$ cat config.mk
export PLATFORM = ihp-sg13g2
export DESIGN_NAME = mem_arbiter
export DESIGN_NICKNAME = d
export VERILOG_FILES = /design/src/rtl/mem_arbiter.sv
export SDC_FILE = /design/constraint.sdc
export NUM_CORES = 1
export LEC_CHECK = 0
export ABC_AREA = 1
export BUFFER_PORTS_ARGS = -buffer_cell sg13g2_buf_2
export CAP_MARGIN = 20
export CELL_PAD_IN_SITES_DETAIL_PLACEMENT = 0
export CELL_PAD_IN_SITES_GLOBAL_PLACEMENT = 2
export CORE_MARGIN = 25
export CORE_UTILIZATION = 30
export CTS_BUF_LIST = sg13g2_buf_8 sg13g2_buf_16
export DETAILED_ROUTE_END_ITERATION = 10
export HOLD_SLACK_MARGIN = 0.05
export PLACE_DENSITY_LB_ADDON = 0.1
export SLEW_MARGIN = 30
export SYNTH_ARGS = -nofsm -noshare
export SYNTH_HDL_FRONTEND = slang
export SYNTH_SLANG_ARGS = --single-unit
$ cat constraint.sdc
create_clock -name clk -period 1.15 [get_ports clk]
set_input_delay 0.0575 -clock clk [delete_from_list [all_inputs] [get_ports clk]]
set_output_delay 0.0575 -clock clk [all_outputs]
set_load 0.005 [all_outputs]
$ cat src/rtl/mem_arbiter.sv
// -----------------------------------------------------------------------------
// mem_arbiter
//
// Two-port round-robin arbiter and access sequencer in front of the shared
// data-memory subsystem. Port 0 is the CPU load/store port and port 1 is the
// DMA/debug-loader port. Only one transaction is in flight at a time. Each
// transaction goes through three states:
//   IDLE   : sample requests and grant one port
//   ACCESS : hold the address/data for MEM_LAT cycles. On the final cycle,
//            pulse mem_we for a store or capture mem_rdata for a load.
//   RESP   : one-cycle ack to the granted port
//
// Ports:
//   clk, rst_n                 clock; asynchronous active-low reset
//   cpu_req/we/addr/wdata      CPU request (req is held until cpu_ack)
//   cpu_ack, cpu_rdata         CPU completion pulse and load data
//   dma_req/we/addr/wdata      DMA request (same handshake as the CPU)
//   dma_ack, dma_rdata         DMA completion pulse and load data
//   mem_addr, mem_wdata        registered address/data to the MMU and arrays
//   mem_we                     single-cycle write strobe
//   mem_rdata                  combinational read data from the arrays
//   busy                       high while in ACCESS or RESP
//   grant_id                   owner of the current/last transaction
// -----------------------------------------------------------------------------
module mem_arbiter #(
    parameter int MEM_LAT = 1,   // legal range 1..15
    parameter int AW      = 16,
    parameter int DW      = 32
) (
    input  logic          clk,
    input  logic          rst_n,

    input  logic          cpu_req,
    input  logic          cpu_we,
    input  logic [AW-1:0] cpu_addr,
    input  logic [DW-1:0] cpu_wdata,
    output logic          cpu_ack,
    output logic [DW-1:0] cpu_rdata,

    input  logic          dma_req,
    input  logic          dma_we,
    input  logic [AW-1:0] dma_addr,
    input  logic [DW-1:0] dma_wdata,
    output logic          dma_ack,
    output logic [DW-1:0] dma_rdata,

    output logic [AW-1:0] mem_addr,
    output logic [DW-1:0] mem_wdata,
    output logic          mem_we,
    input  logic [DW-1:0] mem_rdata,

    output logic          busy,
    output logic          grant_id
);

    typedef enum logic [1:0] {
        IDLE   = 2'd0,
        ACCESS = 2'd1,
        RESP   = 2'd2
    } state_t;

    localparam logic [3:0] CNT_INIT = 4'(MEM_LAT - 1);

    state_t        state_reg;
    state_t        state_next;
    logic [3:0]    cnt_reg;
    logic          last_reg;
    logic          we_reg;
    logic          grant_reg;
    logic [AW-1:0] addr_reg;
    logic [DW-1:0] wdata_reg;

    logic [1:0]    req_vec;
    logic [1:0]    ack_vec;
    logic          grant_valid;
    logic          grant_sel;
    logic          final_cycle;

    assign req_vec     = {dma_req, cpu_req};
    assign grant_valid = |req_vec;
    // On contention, grant the port that did not win last time.
    // Otherwise, grant whichever port is asking.
    assign grant_sel   = (&req_vec) ? ~last_reg : dma_req;
    assign final_cycle = (state_reg == ACCESS) && (cnt_reg == 4'd0);

    // ---------------------------------------------------------------------
    // FSM: state register
    // ---------------------------------------------------------------------
    always_ff @(posedge clk or negedge rst_n) begin
        if (!rst_n) begin
            state_reg <= IDLE;
        end else begin
            state_reg <= state_next;
        end
    end

    // ---------------------------------------------------------------------
    // FSM: next-state logic
    // ---------------------------------------------------------------------
    always_comb begin
        state_next = state_reg;
        case (state_reg)
            IDLE:    if (grant_valid) state_next = ACCESS;
            ACCESS:  if (cnt_reg == 4'd0) state_next = RESP;
            RESP:    state_next = IDLE;
            default: state_next = IDLE;
        endcase
    end

    // ---------------------------------------------------------------------
    // FSM: outputs
    // mem_we is decoded from the state, so it drops as soon as reset is
    // asserted. No partial write can slip through after reset.
    // ---------------------------------------------------------------------
    always_comb begin
        ack_vec = 2'b00;
        mem_we  = 1'b0;
        busy    = (state_reg != IDLE);
        if (final_cycle) begin
            mem_we = we_reg;
        end
        if (state_reg == RESP) begin
            ack_vec[grant_reg] = 1'b1;
        end
    end

    // ---------------------------------------------------------------------
    // Request latch, round-robin pointer and latency counter
    // ---------------------------------------------------------------------
    always_ff @(posedge clk or negedge rst_n) begin
        if (!rst_n) begin
            cnt_reg   <= 4'd0;
            last_reg  <= 1'b1;   // makes the CPU win the first tie
            we_reg    <= 1'b0;
            grant_reg <= 1'b0;
            addr_reg  <= '0;
            wdata_reg <= '0;
        end else begin
            case (state_reg)
                IDLE: begin
                    if (grant_valid) begin
                        grant_reg <= grant_sel;
                        last_reg  <= grant_sel;
                        cnt_reg   <= CNT_INIT;
                        if (grant_sel) begin
                            addr_reg  <= dma_addr;
                            wdata_reg <= dma_wdata;
                            we_reg    <= dma_we;
                        end else begin
                            addr_reg  <= cpu_addr;
                            wdata_reg <= cpu_wdata;
                            we_reg    <= cpu_we;
                        end
                    end
                end
                ACCESS: begin
                    if (cnt_reg != 4'd0) begin
                        cnt_reg <= cnt_reg - 4'd1;
                    end
                end
                default: begin
                end
            endcase
        end
    end

    // ---------------------------------------------------------------------
    // Per-port read-data registers. Each register is written only on the
    // final ACCESS cycle of a load owned by that port, so stores and
    // transactions owned by the other port leave it untouched.
    // ---------------------------------------------------------------------
    genvar gi;
    generate
        for (gi = 0; gi < 2; gi++) begin : g_port
            logic [DW-1:0] rdata_reg;
            always_ff @(posedge clk or negedge rst_n) begin
                if (!rst_n) begin
                    rdata_reg <= '0;
                end else if (final_cycle && !we_reg && (grant_reg == 1'(gi))) begin
                    rdata_reg <= mem_rdata;
                end
            end
        end
    endgenerate

    assign cpu_rdata = g_port[0].rdata_reg;
    assign dma_rdata = g_port[1].rdata_reg;
    assign cpu_ack   = ack_vec[0];
    assign dma_ack   = ack_vec[1];
    assign mem_addr  = addr_reg;
    assign mem_wdata = wdata_reg;
    assign grant_id  = grant_reg;

endmodule

$ cat ihp-sg13g2_excerpts/config.mk
# Some lines of ihp-sg13g2/config.mk
# The design's config.mk overrides what is set with ?=.
export DONT_USE_CELLS += \
sg13g2_lgcp_1 \
sg13g2_sighold \
sg13g2_slgcp_1 \
sg13g2_dfrbp_2
export MIN_ROUTING_LAYER    ?= Metal2
export MAX_ROUTING_LAYER    ?= Metal5
$ cat ihp-sg13g2_excerpts/tech.lef
# Some lines of ihp-sg13g2/lef/sg13g2_tech.lef
LAYER Metal2
  TYPE ROUTING ;
  DIRECTION VERTICAL ;
  PITCH 0.48 ;
  WIDTH 0.20 ;
END Metal2
LAYER Metal3
  TYPE ROUTING ;
  DIRECTION HORIZONTAL ;
  PITCH 0.42 ;
  WIDTH 0.20 ;
END Metal3
LAYER Metal4
  TYPE ROUTING ;
  DIRECTION VERTICAL ;
  PITCH 0.48 ;
  WIDTH 0.20 ;
END Metal4
LAYER Metal5
  TYPE ROUTING ;
  DIRECTION HORIZONTAL ;
  PITCH 0.42 ;
  WIDTH 0.20 ;
END Metal5
# Some lines of ihp-sg13g2/lef/sg13g2_stdcell.lef
SITE CoreSite
  CLASS CORE ;
  SIZE 0.48 BY 3.78 ;
END CoreSite
$ cat ihp-sg13g2_excerpts/setRC.tcl
# Some lines of ihp-sg13g2/setRC.tcl
# kohm/um and pF/um, for estimates until the routed wires are extracted.
set_layer_rc -layer Metal2 -resistance 2.53519E-03 -capacitance 1.69121E-04
set_layer_rc -layer Metal3 -resistance 1.54329E-03 -capacitance 1.82832E-04
set_layer_rc -layer Metal4 -resistance 6.31424E-04 -capacitance 1.66454E-04
set_layer_rc -layer Metal5 -resistance 6.84051E-04 -capacitance 8.57431E-05
set_wire_rc -signal -resistance 2.07259E-03 -capacitance 1.73072E-04
set_wire_rc -clock -resistance 2.48603E-03 -capacitance 1.44812E-04
$ cat ihp-sg13g2_excerpts/cells.lib
/* Excerpt of the cell library that the flow read, with its values unchanged. It holds, for a
   selection of cell families, the type with the most total area after synthesis (run 1). Some cells
   of the worst setup path after layout (run 1) are included. Delay tables are given for some arcs
   of that path, cut to the rows and columns near its slews and loads. Everything else is left out.
   */
/* ihp-sg13g2/lib/sg13g2_stdcell_typ_1p20V_25C.lib */
library (sg13g2_stdcell_typ_1p20V_25C) {
  delay_model : table_lookup;
  capacitive_load_unit (1,pf);
  leakage_power_unit : "1pW";
  time_unit : "1ns";
  voltage_unit : "1V";
  nom_temperature : 25;
  nom_voltage : 1.2;
  operating_conditions (sg13g2_stdcell_typ_1p20V_25C) {
    process : 1;
    temperature : 25;
    voltage : 1.2;
  }
  lu_table_template (TIMING_DELAY_7x7ds1) {
    variable_1 : input_net_transition;
    variable_2 : total_output_net_capacitance;
  }
  cell (sg13g2_a21o_1) {
    area : 12.7008;
    cell_leakage_power : 158.296;
    pin (X) {
      direction : "output";
      function : "((A1*A2)+B1)";
    }
    pin (A1) {
      direction : "input";
      capacitance : 0.00271758;
      rise_capacitance : 0.00270998;
      fall_capacitance : 0.00272519;
    }
    pin (A2) {
      direction : "input";
      capacitance : 0.00280734;
      rise_capacitance : 0.00285139;
      fall_capacitance : 0.00276328;
    }
    pin (B1) {
      direction : "input";
      capacitance : 0.00263163;
      rise_capacitance : 0.00269596;
      fall_capacitance : 0.00256731;
    }
  }
  cell (sg13g2_buf_16) {
    area : 45.36;
    pin (X) {
      direction : "output";
      function : "A";
      timing () {
        related_pin : "A";
        timing_sense : positive_unate;
        timing_type : combinational;
        cell_rise (TIMING_DELAY_7x7ds1) {
          index_1 ("0.0186, 0.0966, 0.174");
          index_2 ("0.001, 0.3744");
          values ( \
            "0.0559696, 0.129942", \
            "0.09361, 0.168776", \
            "0.118026, 0.195208" \
          );
        }
      }
    }
    pin (A) {
      direction : "input";
      capacitance : 0.0170499;
      rise_capacitance : 0.0173358;
      fall_capacitance : 0.016764;
    }
  }
  cell (sg13g2_buf_8) {
    area : 23.5872;
    cell_leakage_power : 692.69;
    pin (X) {
      direction : "output";
      function : "A";
      timing () {
        related_pin : "A";
        timing_sense : positive_unate;
        timing_type : combinational;
        cell_rise (TIMING_DELAY_7x7ds1) {
          index_1 ("0.0966, 0.174, 0.3294");
          index_2 ("0.001, 0.1872, 0.312");
          values ( \
            "0.0936785, 0.167695, 0.211413", \
            "0.118276, 0.194256, 0.23788", \
            "0.153844, 0.234287, 0.277558" \
          );
        }
      }
    }
    pin (A) {
      direction : "input";
      capacitance : 0.00856578;
      rise_capacitance : 0.00870885;
      fall_capacitance : 0.00842272;
    }
  }
  cell (sg13g2_dfrbpq_1) {
    area : 48.9888;
    cell_leakage_power : 510.516;
    pin (Q) {
      direction : "output";
      function : "IQ";
    }
    pin (CLK) {
      direction : "input";
      capacitance : 0.00276968;
      rise_capacitance : 0.00296935;
      fall_capacitance : 0.00253673;
    }
    pin (D) {
      direction : "input";
      capacitance : 0.00141962;
      rise_capacitance : 0.00140953;
      fall_capacitance : 0.00142972;
    }
    pin (RESET_B) {
      direction : "input";
      capacitance : 0.00508666;
      rise_capacitance : 0.00509659;
      fall_capacitance : 0.00507838;
    }
    ff (IQ,IQN) {
      clear : "RESET_B'";
      clocked_on : "CLK";
      next_state : "D";
    }
  }
  cell (sg13g2_dfrbpq_2) {
    area : 50.8032;
    pin (Q) {
      direction : "output";
      function : "IQ";
      timing () {
        related_pin : "CLK";
        timing_sense : non_unate;
        timing_type : rising_edge;
        cell_fall (TIMING_DELAY_7x7ds1) {
          index_1 ("0.0186, 0.0966");
          index_2 ("0.001, 0.0468, 0.078");
          values ( \
            "0.166796, 0.229169, 0.264228", \
            "0.204373, 0.266674, 0.301771" \
          );
        }
      }
    }
    pin (CLK) {
      direction : "input";
      capacitance : 0.00277906;
      rise_capacitance : 0.00297907;
      fall_capacitance : 0.00254571;
    }
    pin (D) {
      direction : "input";
      capacitance : 0.00142328;
      rise_capacitance : 0.00141333;
      fall_capacitance : 0.00143324;
    }
    pin (RESET_B) {
      direction : "input";
      capacitance : 0.00513072;
      rise_capacitance : 0.00514108;
      fall_capacitance : 0.00512209;
    }
    ff (IQ,IQN) {
      clear : "RESET_B'";
      clocked_on : "CLK";
      next_state : "D";
    }
  }
  cell (sg13g2_inv_1) {
    area : 5.4432;
    cell_leakage_power : 63.0032;
    pin (Y) {
      direction : "output";
      function : "!(A)";
    }
    pin (A) {
      direction : "input";
      capacitance : 0.00286745;
      rise_capacitance : 0.0029192;
      fall_capacitance : 0.00281571;
    }
  }
  cell (sg13g2_nand2_1) {
    area : 7.2576;
    cell_leakage_power : 81.2456;
    pin (Y) {
      direction : "output";
      function : "!(A*B)";
    }
    pin (A) {
      direction : "input";
      capacitance : 0.00288593;
      rise_capacitance : 0.00292764;
      fall_capacitance : 0.00284422;
    }
    pin (B) {
      direction : "input";
      capacitance : 0.00297812;
      rise_capacitance : 0.00309603;
      fall_capacitance : 0.0028602;
    }
  }
  cell (sg13g2_nand2_2) {
    area : 10.8864;
    pin (Y) {
      direction : "output";
      function : "!(A*B)";
      timing () {
        related_pin : "B";
        timing_sense : negative_unate;
        timing_type : combinational;
        cell_rise (TIMING_DELAY_7x7ds1) {
          index_1 ("0.0186, 0.0966, 0.174");
          index_2 ("0.001, 0.0468");
          values ( \
            "0.0246127, 0.0903247", \
            "0.0487727, 0.133504", \
            "0.0611994, 0.168046" \
          );
        }
      }
    }
    pin (A) {
      direction : "input";
      capacitance : 0.00559162;
      rise_capacitance : 0.00568422;
      fall_capacitance : 0.00549903;
    }
    pin (B) {
      direction : "input";
      capacitance : 0.00571313;
      rise_capacitance : 0.00595231;
      fall_capacitance : 0.00547395;
    }
  }
  cell (sg13g2_nand3_1) {
    area : 9.072;
    pin (Y) {
      direction : "output";
      function : "!(A*B*C)";
      timing () {
        related_pin : "B";
        timing_sense : negative_unate;
        timing_type : combinational;
        cell_fall (TIMING_DELAY_7x7ds1) {
          index_1 ("0.0186, 0.0966");
          index_2 ("0.001, 0.0234, 0.039");
          values ( \
            "0.0533148, 0.188643, 0.281644", \
            "0.0793009, 0.223065, 0.316535" \
          );
        }
      }
    }
    pin (A) {
      direction : "input";
      capacitance : 0.00287977;
      rise_capacitance : 0.00291574;
      fall_capacitance : 0.0028438;
    }
    pin (B) {
      direction : "input";
      capacitance : 0.00300949;
      rise_capacitance : 0.00311491;
      fall_capacitance : 0.00290407;
    }
    pin (C) {
      direction : "input";
      capacitance : 0.00297917;
      rise_capacitance : 0.00310025;
      fall_capacitance : 0.00285809;
    }
  }
  cell (sg13g2_nor2_2) {
    area : 10.8864;
    pin (Y) {
      direction : "output";
      function : "!(A+B)";
      timing () {
        related_pin : "A";
        timing_sense : negative_unate;
        timing_type : combinational;
        cell_rise (TIMING_DELAY_7x7ds1) {
          index_1 ("0.0186, 0.0966");
          index_2 ("0.001, 0.0234, 0.039");
          values ( \
            "0.0393946, 0.106203, 0.15156", \
            "0.0627281, 0.136898, 0.183051" \
          );
        }
      }
    }
    pin (A) {
      direction : "input";
      capacitance : 0.00580332;
      rise_capacitance : 0.0057576;
      fall_capacitance : 0.00584904;
    }
    pin (B) {
      direction : "input";
      capacitance : 0.00560432;
      rise_capacitance : 0.00575112;
      fall_capacitance : 0.00545751;
    }
  }
}
# Cells and area after synthesis (run 1), for the excerpt's cell types
synth_cell_usage:
  columns: ["cell", "n", "area_um2"]
  rows:
  - ["dfrbpq_1", 121, 5927.6]
  - ["nand2_1", 246, 1785.4]
  - ["nand3_1", 116, 1052.4]
  - ["nand2_2", 35, 381.0]
  - ["buf_8", 13, 306.6]
  - ["inv_1", 10, 54.4]
  - ["a21o_1", 3, 38.1]
  - ["nor2_2", 2, 21.8]
  - ["types not in the excerpt (11)", 43, 375.6]
  - ["total", 589, 9942.9]

# Cell delays on the worst setup path of the routed design (run 1)
# Loads are pin plus wire capacitance. Wire resistance can move a delay away from a plain table lookup.
layout_path_start:
  kind: "register to register"
  launch_clk_at_ns: 0.3589
layout_path_arcs:
  columns: ["cell", "pins", "edge_in_out", "input_wire_delay_ns", "input_transition_ns", "load_cap_pF", "cell_delay_ns"]
  rows:
  - ["dfrbpq_2", "CLK to Q", "rise to fall", 0.0000, 0.0222, 0.0143, 0.1866]
  - ["nor2_2", "A to Y", "fall to rise", 0.0001, 0.0349, 0.0074, 0.0638]
  - ["nand3_1", "B to Y", "rise to fall", 0.0001, 0.0492, 0.0193, 0.1770]
  - ["nor3_2", "A to Y", "fall to rise", 0.0001, 0.1806, 0.0095, 0.1505]
  - ["buf_8", "A to X", "rise to rise", 0.0001, 0.1045, 0.0845, 0.1280]
  - ["buf_16", "A to X", "rise to rise", 0.0030, 0.0565, 0.0470, 0.0831]
  - ["buf_16", "A to X", "rise to rise", 0.0014, 0.0268, 0.0348, 0.0665]
  - ["nand3_1", "A to Y", "rise to fall", 0.0006, 0.0226, 0.0083, 0.0899]
  - ["nand2_2", "B to Y", "fall to rise", 0.0001, 0.1023, 0.0034, 0.0542]
layout_path_end:
  arrival_time_ns: 1.3640
  required_ns: 1.3944
  setup_slack_ns: 0.0304

==> results of run 1 <==
==> worst register-to-register path, stage delays in order (launching register included) <==
cell             delay [ns]
sg13g2_dfrbpq_2        0.19
sg13g2_nor2_2          0.06
sg13g2_nand3_1         0.18
sg13g2_nor3_2          0.15
sg13g2_buf_8           0.13
sg13g2_buf_16          0.09
sg13g2_buf_16          0.07
sg13g2_nand3_1         0.09
sg13g2_nand2_2         0.05
==> area by class of cell <==
| cell class | instances | area share, % |
|---|---|---|
| sequential | 121 | 34.8 |
| clock inverter | 7 | 0.223 |
| inverter | 11 | 0.362 |
| multi-input combinational | 417 | 21.1 |
| clock buffer | 49 | 8.82 |
| timing repair buffer | 476 | 34.7 |
==> kinds of logic after synthesis <==
family | count (synthesis)
simple gates | 407
flops | 121
buf+inv | 51
compound gates | 9
xor+xnor | 1
==> metrics by stage <==
step	setup TNS, ns	cell area (um^2)	hold WS, ns
2_1_floorplan	0	9940	0.155
3_5_place_dp	-0.102	12700	0.244
6_report	0	17100	0.0920
3_3_place_gp	0	12700	0.243
4_1_cts	0	16400	0.0989
5_1_grt	-1.39	17100	0.114
==> routing by layer <==
metal | GRT usage, % | wire length (um) | vias to the layer above
Metal1 | - | - | 2969
Metal2 | 18.1 | 16200 | 2585
Metal3 | 12.4 | 14200 | 84
Metal4 | 0.497 | 736 | 4
Metal5 | 0 | 10 | -
==> synthesized netlist by cell type, drive strengths merged <==
| library cell | number | area share [%] |
|---|---|---|
| nor3 | 5 | 0.53 |
| nand2 | 281 | 22 |
| dfrbpq | 121 | 60 |
| inv | 11 | 0.62 |
| a21oi | 2 | 0.18 |
| nor2b | 1 | 0.091 |
| xnor2 | 1 | 0.15 |
| nor2 | 4 | 0.36 |
| o21ai | 4 | 0.36 |
| nand3 | 116 | 11 |
| a21o | 3 | 0.38 |
| buf | 40 | 5.3 |
==> worst paths after layout <==
path	from	end	cells past startpoint	slack, ns
worst min-delay path	rst_n	mem_wdata[2]	2	0.09
min in group clk	dma_req	grant_id	5	0.12
max in group asynchronous	rst_n	mem_wdata[9]	3	0.72
worst max register to register	cnt_reg[1]	cpu_rdata[10]	8	0.03
worst max-delay path	cnt_reg[1]	cpu_rdata[10]	8	0.03
worst min register to register	cnt_reg[3]	cnt_reg[3]	2	0.27
==> power by group <==
part | switching, mW | total [mW] | internal [mW]
Combinational | 2.89 | 6.32 | 3.43
Clock | 1.62 | 5.75 | 4.13
Sequential | 0.795 | 9.29 | 8.50
Total | 5.30 | 21.4 | 16.1
==> cell usage in the layout (no fill, tap or decap), drive strengths merged <==
cell         count
a21o             3
xnor2            1
nand3          116
nor2b            1
o21ai            4
a21oi            2
dlygate4sd3    130
nor3             5
buf            395
nand2          281
dfrbpq         121
inv             18
nor2             4
==> timing repair <==
item                       4_1_cts  5_1_grt
pin swaps                        0       16
setup endpoints to repair       16       93
gates resized for setup          3       86
setup buffers                    0       10
hold endpoints to repair       113        0
hold buffers                   130        0
==> run metrics, run 1 <==
floorplan die area 53800 um^2; area added between synthesis and finish 71.5%; hold violation count in the final report 0; synthesized area per cell 16.9 um^2; I/O pin cnt 251; share of the core filled with cells in the final layout 52.9%; buffers and inverters on the worst path 3; Die Wd 232 um; Post-Place Setup Slack -0.0125 ns; number of cells produced by synthesis 589; number of max-fanout violations in the final report 1; number of antenna violations at the first check in global routing 0; final WL 31200 um; pin count of the biggest net entering global routing 17; vias in the first global route 6244; Antenna Nets Post-Route 0; number of flip-flops and latches in the synthesized netlist 121; leakage dissipation 1120 nW; actual transition at the worst max-transition pin 0.226 ns; area of the core 32200 um^2; total power 21.4 mW; combined flip-flop and latch cell area 5930 um^2; number of cells in the finished layout apart from fillers 1081; router iterations before antenna repair 4; least setup slack across all paths after layout 0.0304 ns; antenna cells 0; TritonCTS clock tree built; total instance count after detailed placement 885; xor and xnor fraction of the mapped netlist area 0.146%; Pwr per Cell Area 1250 nW/um^2; Final setup violation count 0; clock network latency to the later pin of the worst-skew pair 0.36 ns; count of port buffers added during placement 250; category of cells accounting for the largest share of critical-path delay simple AND/OR/NAND/NOR gates; H-tree levels 5; fmax 893 MHz; placer's final routability congestion estimate 0.600; chip height 232 um; Worst Clk Skew 0.00590 ns; gr usage total 7.60%; number of clock sinks 121; peak per-stage delay on the critical path 0.19 ns; net count reported at finish 1210; Critical Path Start Type flip-flop; tap cells 0; DR WL/cell 28.9 um; Num CTS Buffers 49; share of the clock period used by the worst path 97.4%; number of standard-cell rows in the floorplan 47; arrival time at the worst endpoint 1.36 ns; Crit path required time 1.39 ns; DRC violation total after the first TritonRoute iteration 195; combinational family with the most area after synthesis simple AND/OR/NAND/NOR gates; fraction of the mapped netlist area in simple logic gates 33.4%; Post-Syn Nets 723; outcome finished with violations; Critical Path Sink Type flip-flop; Unique masters post-synth 19; complex-gate fraction of the synthesized area 0.931%; via/cell ratio 5.22; initial cell density of the core 30.8%; number of fill cells 1791; setup repair after global routing missed its margin true; proportion of synthesized chip area in sequential cells 59.6%; worst-case vdd ir drop 66900 uV; clock-pin slew on the worst setup and hold paths 0.02 ns; clock root buffer sg13g2_buf_8; wire length of the first global-routing pass 46200 um; crit path cell chain nor2_2 > nand3_1 > nor3_2 > buf_8 > buf_16 > buf_16 > nand3_1 > nand2_2; worst-path maximum fanout 8; number of maximum-capacitance violations 0; proportion of synthesized area in mux cells 0%; slowest stage cell, crit path sg13g2_dfrbpq_2; remaining design rule violation count 0; via count 5642; Tmin final 1.12 ns; worst-case headroom to the max-slew limit 91.0%; overall overflow remaining after global route 0; Longest Clk Path Bufs 3; area of combinational cells with multiple inputs 3600 um^2; Post-Syn Area 9940 um^2; path type of the worst setup path reg2reg; share of layout cells above drive strength 1 40.7%; fin. max-slew vios 0; HPWL after detailed placement 24200 um; worst min path class in2async; failing checks fanout limit; number of warnings reported in the yosys synthesis log 1
(Power assumes the default switching activity.)
==> inputs of run 2 (changes only) <==
--- a/config.mk
+++ b/config.mk
@@ -15,7 +15,7 @@
 export CTS_BUF_LIST = sg13g2_buf_8 sg13g2_buf_16
 export DETAILED_ROUTE_END_ITERATION = 10
 export HOLD_SLACK_MARGIN = 0.05
-export PLACE_DENSITY_LB_ADDON = 0.1
+export PLACE_DENSITY_LB_ADDON = 0.12
 export SLEW_MARGIN = 30
 export SYNTH_ARGS = -nofsm -noshare
 export SYNTH_HDL_FRONTEND = slang
==> run 2 against run 1 <==
- the flow still finishes with violations (fanout limit)
- worst setup slack worse by 0.0064 ns
- global-route usage is 0.11 points lower
- clock power hardly changed
- count of clock-buffer cells in the layout stayed put
- utilization is 1.7 points lower
- final cell count is 0.65% higher
- via count is 1.3% higher
- power is 3.6% lower
- critical endpoint is now cpu_rdata[23]
- largest power group unchanged
==> run metrics, run 2 (same netlist as run 1, synthesis figures left out) <==
outcome finished with violations (unchanged); failing checks fanout limit (unchanged); via count 5714 (was 5642); via/cell ratio 5.25 (was 5.22); final hold slack 0.0943 ns (was 0.0920 ns); hold violation count in the final report 0 (unchanged); Critical Path Sink Type flip-flop (unchanged); Switching Power 5.08 mW (was 5.30 mW); Longest Clk Path Bufs 3 (unchanged); gr usage total 7.49% (was 7.60%); placer's final routability congestion estimate 0.577 (was 0.600); leading cell types in the layout, fill and taps excluded 272 x sg13g2_buf_2, 245 x sg13g2_nand2_1, 132 x sg13g2_dlygate4sd3_1 (was 270 x sg13g2_buf_2, 200 x sg13g2_nand2_1, 130 x sg13g2_dlygate4sd3_1); peak per-stage delay on the critical path 0.18 ns (was 0.19 ns); combinational fraction of design power 27.2% (was 29.6%); Final setup violation count 0 (unchanged); number of cells in the finished layout apart from fillers 1088 (was 1081); wire length of the first global-routing pass 45300 um (was 46200 um); worst reg2reg startpoint cnt_reg[0] (was cnt_reg[1]); area added between synthesis and finish 65.9% (was 71.5%); actual transition at the worst max-transition pin 0.239 ns (was 0.226 ns); Pwr per Cell Area 1250 nW/um^2 (about the same); HPWL after detailed placement 23900 um (was 24200 um); path type of the worst setup path reg2reg (unchanged); category of cells accounting for the largest share of critical-path delay simple AND/OR/NAND/NOR gates (unchanged); count of port buffers added during placement 250 (unchanged); Metal4 wire length 895 um (was 736 um); number of clock sinks 121 (unchanged); vias in the first global route 6266 (was 6244); share of layout cells above drive strength 1 35.8% (was 40.7%); least setup slack across all paths after layout 0.0240 ns (was 0.0304 ns); final WL 30900 um (was 31200 um); number of max-fanout violations in the final report 1 (unchanged); relative contribution of sequential cells to total power 44.9% (was 43.5%); Die Wd 232 um (unchanged); fmax 888 MHz (was 893 MHz); antenna cells 0 (unchanged); clock-pin slew on the worst setup and hold paths 0.02 ns (about the same); crit path cell chain nor2_2 > nand3_1 > buf_2 > nor3_2 > buf_2 > buf_2 > nand3_1 > nand2_1 (was nor2_2 > nand3_1 > nor3_2 > buf_8 > buf_16 > buf_16 > nand3_1 > nand2_2); router iterations before antenna repair 4 (unchanged); total instance count after detailed placement 885 (unchanged); number of antenna violations at the first check in global routing 0 (unchanged); Finished Cell Area 16500 um^2 (was 17100 um^2); worst setup path startpoint cnt_reg[0] (was cnt_reg[1]); most common cell type on the critical path sg13g2_buf_2; Antenna Nets Post-Route 0 (unchanged); setup repair after global routing missed its margin true (unchanged); net count reported at finish 1217 (was 1210); most common library cell in the layout ignoring fill and taps sg13g2_buf_2 (unchanged); initial cell density of the core 30.8% (unchanged); cell internal pwr 15.5 mW (was 16.1 mW); chip height 232 um (unchanged); DRC violation total after the first TritonRoute iteration 261 (was 195); Num CTS Buffers 49 (unchanged); number of standard-cell rows in the floorplan 47 (unchanged); routed length on Metal3 13800 um (was 14200 um); tap cells 0 (unchanged); slowest stage cell, crit path sg13g2_dfrbpq_2 (unchanged); number of maximum-capacitance violations 0 (unchanged); switching power share of the total 24.7% (was 24.8%); fin. max-slew vios 0 (unchanged); overall overflow remaining after global route 0 (unchanged); leakage dissipation 1130 nW (was 1120 nW); wire length the detailed router placed on Metal2 16200 um (about the same); buffers and inverters on the worst path 3 (unchanged); DR WL/cell 28.4 um (was 28.9 um); I/O pin cnt 251 (unchanged); Tmin final 1.13 ns (was 1.12 ns); total power 20.6 mW (was 21.4 mW); floorplan die area 53800 um^2 (unchanged); worst-path maximum fanout 6 (was 8); clock power share 27.9% (was 26.9%); H-tree levels 5 (unchanged); pin count of the biggest net entering global routing 17 (unchanged); worst-case vdd ir drop 23000 uV (was 66900 uV); Post-Place Setup Slack -0.0332 ns (was -0.0125 ns); TritonCTS clock tree built (unchanged); clock network latency to the later pin of the worst-skew pair 0.37 ns (was 0.36 ns); worst-case headroom to the max-slew limit 90.5% (was 91.0%); worst min path class in2reg (was in2async); Crit path required time 1.39 ns (about the same); Critical Path Start Type flip-flop (unchanged); area post-placement 12500 um^2 (was 12700 um^2); Worst Clk Skew 0.00623 ns (was 0.00590 ns); arrival time at the worst endpoint 1.37 ns (was 1.36 ns); remaining design rule violation count 0 (unchanged); share of the clock period used by the worst path 97.9% (was 97.4%); clock root buffer sg13g2_buf_8 (unchanged); area of the core 32200 um^2 (unchanged); Worst Min Path Start cpu_req
==> run 2: area by class of cell <==
| class | count | area [um^2] |
|---|---|---|
| inverter | 11 | 61.7 |
| fill | 1849 | 15700 |
| clock buffer | 49 | 1500 |
| timing repair buffer | 483 | 5520 |
| clock inverter | 7 | 38.1 |
| multi-input combinational | 417 | 3440 |
| sequential | 121 | 5930 |
==> run 2: worst reg2reg max path: cells and delay by family, from the launching register on <==
family                 cells  stage delay [ns]
AND/OR/NAND/NOR            5             0.46
flip-flops                 1             0.18
buffers and inverters      3             0.36
==> run 2: path summary, 6_finish.rpt <==
kind / end / slack, ns / depth (start not counted)
setup / recovery: cpu_rdata[23] / 0.02 / 8
hold / removal: grant_id / 0.09 / 5
setup reg to reg: cpu_rdata[23] / 0.02 / 8
hold reg to reg: cnt_reg[3] / 0.28 / 2
max in group asynchronous: cpu_rdata[30] / 0.32 / 4
min in group asynchronous: mem_addr[0] / 0.35 / 2
==> run 2: routing by layer <==
| metal | up-vias | GRT usage, % | share of wire [%] |
|---|---|---|---|
| Metal5 | - | 0 | 0 |
| Metal4 | 0 | 0.273 | 2.9 |
| Metal3 | 91 | 12.0 | 45 |
| Metal2 | 2640 | 18.3 | 52 |
| Metal1 | 2983 | - | - |
==> run 2: per-stage QoR <==
| stage | TNS (ns) | util (%) |
|---|---|---|
| finish | 0 | 51.2 |
| detailed placement | -0.213 | 38.7 |
| floorplan | 0 | - |
| global route | -2.45 | 51.2 |
| global placement | -0.0116 | 38.7 |
| CTS | -0.00102 | 50.3 |
==> run 2: repair_timing <==
item                                    4_1_cts  5_1_grt
endpoints found under the setup margin       20      111
pin swaps                                     2       11
setup buffers                                 1       14
gates resized for setup                      10       30
hold buffers                                132        0
endpoints found under the hold margin       115        0
==> run 2: power groups by stage <==
| stage | logic (mW) | clock network (mW) | registers [mW] |
|---|---|---|---|
| after floorplan | 2.44 | 0 | 9.16 |
| after CTS | 5.44 | 5.85 | 9.29 |
| after global placement | 5.07 | 0 | 9.30 |
| after detailed placement | 5.13 | 0 | 9.30 |
| final | 5.59 | 5.75 | 9.25 |
| after global routing | 6.27 | 6.06 | 9.43 |
==> inputs of run 3 (changes only) <==
--- a/config.mk
+++ b/config.mk
@@ -15,6 +15,7 @@
 export CTS_BUF_LIST = sg13g2_buf_8 sg13g2_buf_16
 export DETAILED_ROUTE_END_ITERATION = 10
 export HOLD_SLACK_MARGIN = 0.05
+export MAX_ROUTING_LAYER = Metal4
 export PLACE_DENSITY_LB_ADDON = 0.12
 export SLEW_MARGIN = 30
 export SYNTH_ARGS = -nofsm -noshare
==> run 3 against run 2 <==
- the flow still finishes with violations (fanout limit)
- count of clock-buffer cells in the layout is the same
- sequential power is essentially flat
- sequential share of layout area shrank 0.22 points
- wire length grew 0.54%
- non-clock buffer count is the same
- clock power is essentially flat
- via count shrank 0.12%
- sequential cell count is the same
- power grew 0.66%
- fmax grew 0.19%
- largest cell class unchanged
- highest routed layer unchanged
==> run metrics, run 3 (same netlist as run 1, synthesis figures left out) <==
outcome finished with violations (unchanged); failing checks fanout limit (unchanged); Longest Clk Path Bufs 3 (unchanged); vias in the first global route 6318 (was 6266); number of max-fanout violations in the final report 1 (unchanged); area of the core 32200 um^2 (unchanged); category of cells accounting for the largest share of critical-path delay simple AND/OR/NAND/NOR gates (unchanged); path type of the worst setup path reg2reg (unchanged); peak per-stage delay on the critical path 0.18 ns (about the same); Post-Place Setup Slack -0.0332 ns (unchanged); Num CTS Buffers 49 (unchanged); net count reported at finish 1217 (unchanged); fraction of Metal4 tracks used by global routing 0.297% (was 0.273%); worst-path maximum fanout 6 (unchanged); worst-case vdd ir drop 22900 uV (was 23000 uV); router iterations before antenna repair 4 (unchanged); total instance count after detailed placement 885 (unchanged); setup repair after global routing missed its margin true (unchanged); pin count of the biggest net entering global routing 17 (unchanged); DR WL/cell 28.5 um (was 28.4 um); worst min path class in2reg (unchanged); slowest stage cell, crit path sg13g2_dfrbpq_2 (unchanged); Die Wd 232 um (unchanged); DRC violation total after the first TritonRoute iteration 190 (was 261); global-route track usage on Metal2 18.4% (was 18.3%); initial cell density of the core 30.8% (unchanged); Critical Path Sink Type flip-flop (unchanged); number of standard-cell rows in the floorplan 47 (unchanged); Critical Path Start Type flip-flop (unchanged); chip height 232 um (unchanged); fin. max-slew vios 0 (unchanged); HPWL after detailed placement 23900 um (unchanged); actual transition at the worst max-transition pin 0.239 ns (about the same); wire length of the first global-routing pass 45500 um (was 45300 um); count of port buffers added during placement 250 (unchanged); via count 5707 (was 5714); number of clock sinks 121 (unchanged); number of antenna violations at the first check in global routing 0 (unchanged); final hold slack 0.0920 ns (was 0.0943 ns); Crit path required time 1.40 ns (was 1.39 ns); buffers and inverters on the worst path 3 (unchanged); Tmin final 1.12 ns (was 1.13 ns); leading cell types in the layout, fill and taps excluded 273 x sg13g2_buf_2, 240 x sg13g2_nand2_1, 132 x sg13g2_dlygate4sd3_1 (was 272 x sg13g2_buf_2, 245 x sg13g2_nand2_1, 132 x sg13g2_dlygate4sd3_1); Pwr per Cell Area 1250 nW/um^2 (about the same); clock-pin slew on the worst setup and hold paths 0.03 ns (was 0.02 ns); most common library cell in the layout ignoring fill and taps sg13g2_buf_2 (unchanged); number of maximum-capacitance violations 0 (unchanged); floorplan die area 53800 um^2 (unchanged); H-tree levels 5 (unchanged); gr usage total 10.4% (was 7.49%); TritonCTS clock tree built (unchanged); overall overflow remaining after global route 0 (unchanged); least setup slack across all paths after layout 0.0261 ns (was 0.0240 ns); total power 20.7 mW (was 20.6 mW); clock network latency to the later pin of the worst-skew pair 0.37 ns (about the same); Antenna Nets Post-Route 0 (unchanged); placer's final routability congestion estimate 0.722 (was 0.577); hold violation count in the final report 0 (unchanged); tap cells 0 (unchanged); antenna cells 0 (unchanged); via/cell ratio 5.25 (about the same); fmax 890 MHz (was 888 MHz); final WL 31000 um (was 30900 um); Worst Clk Skew 0.00611 ns (was 0.00623 ns); GR Metal3 Demand/Resource 12.0% (about the same); most common cell type on the critical path sg13g2_buf_2 (unchanged); worst-case headroom to the max-slew limit 90.5% (about the same); area added between synthesis and finish 67.0% (was 65.9%); arrival time at the worst endpoint 1.37 ns (about the same); number of cells in the finished layout apart from fillers 1088 (unchanged); total negative slack for setup checks 0 ns (unchanged); leakage dissipation 1130 nW (about the same); crit path cell chain nor2_2 > nand3_1 > buf_2 > nor3_2 > buf_2 > buf_2 > nand3_1 > nand2_1 (unchanged); clock root buffer sg13g2_buf_8 (unchanged); Final setup violation count 0 (unchanged); gr busiest metal Metal2 (unchanged); remaining design rule violation count 0 (unchanged); I/O pin cnt 251 (unchanged); share of the clock period used by the worst path 97.7% (was 97.9%); share of layout cells above drive strength 1 36.6% (was 35.8%)
run 3: cell types whose count changed in the layout (fill, tap and decap cells not counted):
cell,previous run,this run
sg13g2_nand2_2,36,41
sg13g2_nor2_2,3,4
sg13g2_buf_16,18,20
sg13g2_buf_4,12,10
sg13g2_nand2_1,245,240
sg13g2_inv_1,17,16
sg13g2_inv_2,1,2
sg13g2_buf_1,55,53
sg13g2_buf_2,272,273
sg13g2_nor2_1,1,0
sg13g2_buf_8,43,44
run 3: worst min-delay path, delay by kind of cell:
kind                   cells  cell delay [ns]
buffers and inverters      2             0.09
AO/OA/AOI/OAI              2             0.21
AND/OR/NAND/NOR            1             0.06
run 3: per-stage QoR:
stage	instance area, um^2	utilization, %
4_1_cts	16200	50.3
2_1_floorplan	9940	-
3_5_place_dp	12500	38.7
6_report	16600	51.5
3_3_place_gp	12500	38.7
5_1_grt	16600	51.5
run 3: path summary, 6_finish.rpt:
check                      slack, ns  cells past startpoint       endpoint  startpoint
max                             0.03                      8  cpu_rdata[23]  cnt_reg[0]
min reg2reg                     0.28                      2     cnt_reg[3]  cnt_reg[3]
min                             0.09                      5       grant_id     cpu_req
max in group asynchronous       0.31                      4  cpu_rdata[30]       rst_n
max reg2reg                     0.03                      8  cpu_rdata[23]  cnt_reg[0]
min in group asynchronous       0.34                      2    mem_addr[0]       rst_n
run 3: timing repair:
item | in CTS | in global routing
pin swaps | 2 | 16
resized for setup | 10 | 43
endpoints found under the hold margin | 115 | 0
hold buffers | 132 | 0
setup buffers | 1 | 14
setup endpoints to repair | 20 | 111
run 3: final cells by class:
| cell class | instances | area, um^2 |
|---|---|---|
| inverters | 11 | 63.5 |
| fillers | 1849 | 15600 |
| repair buffers | 483 | 5600 |
| multi-input cells | 417 | 3460 |
| clock buffers | 49 | 1500 |
| clock inverters | 7 | 38.1 |
| flip-flops and latches | 121 | 5930 |
run 3: metal layers:
metal | routed length, um | part of all wire (%)
Metal5 | 0 | 0
Metal4 | 664 | 2.1
Metal3 | 13800 | 44
Metal2 | 16600 | 54
run 3: power by group:
part / switching (mW) / total [mW] / internal (mW)
Sequential: 0.760 / 9.26 / 8.50
Clock: 1.62 / 5.76 / 4.13
Combinational: 2.75 / 5.71 / 2.96
Total: 5.13 / 20.7 / 15.6
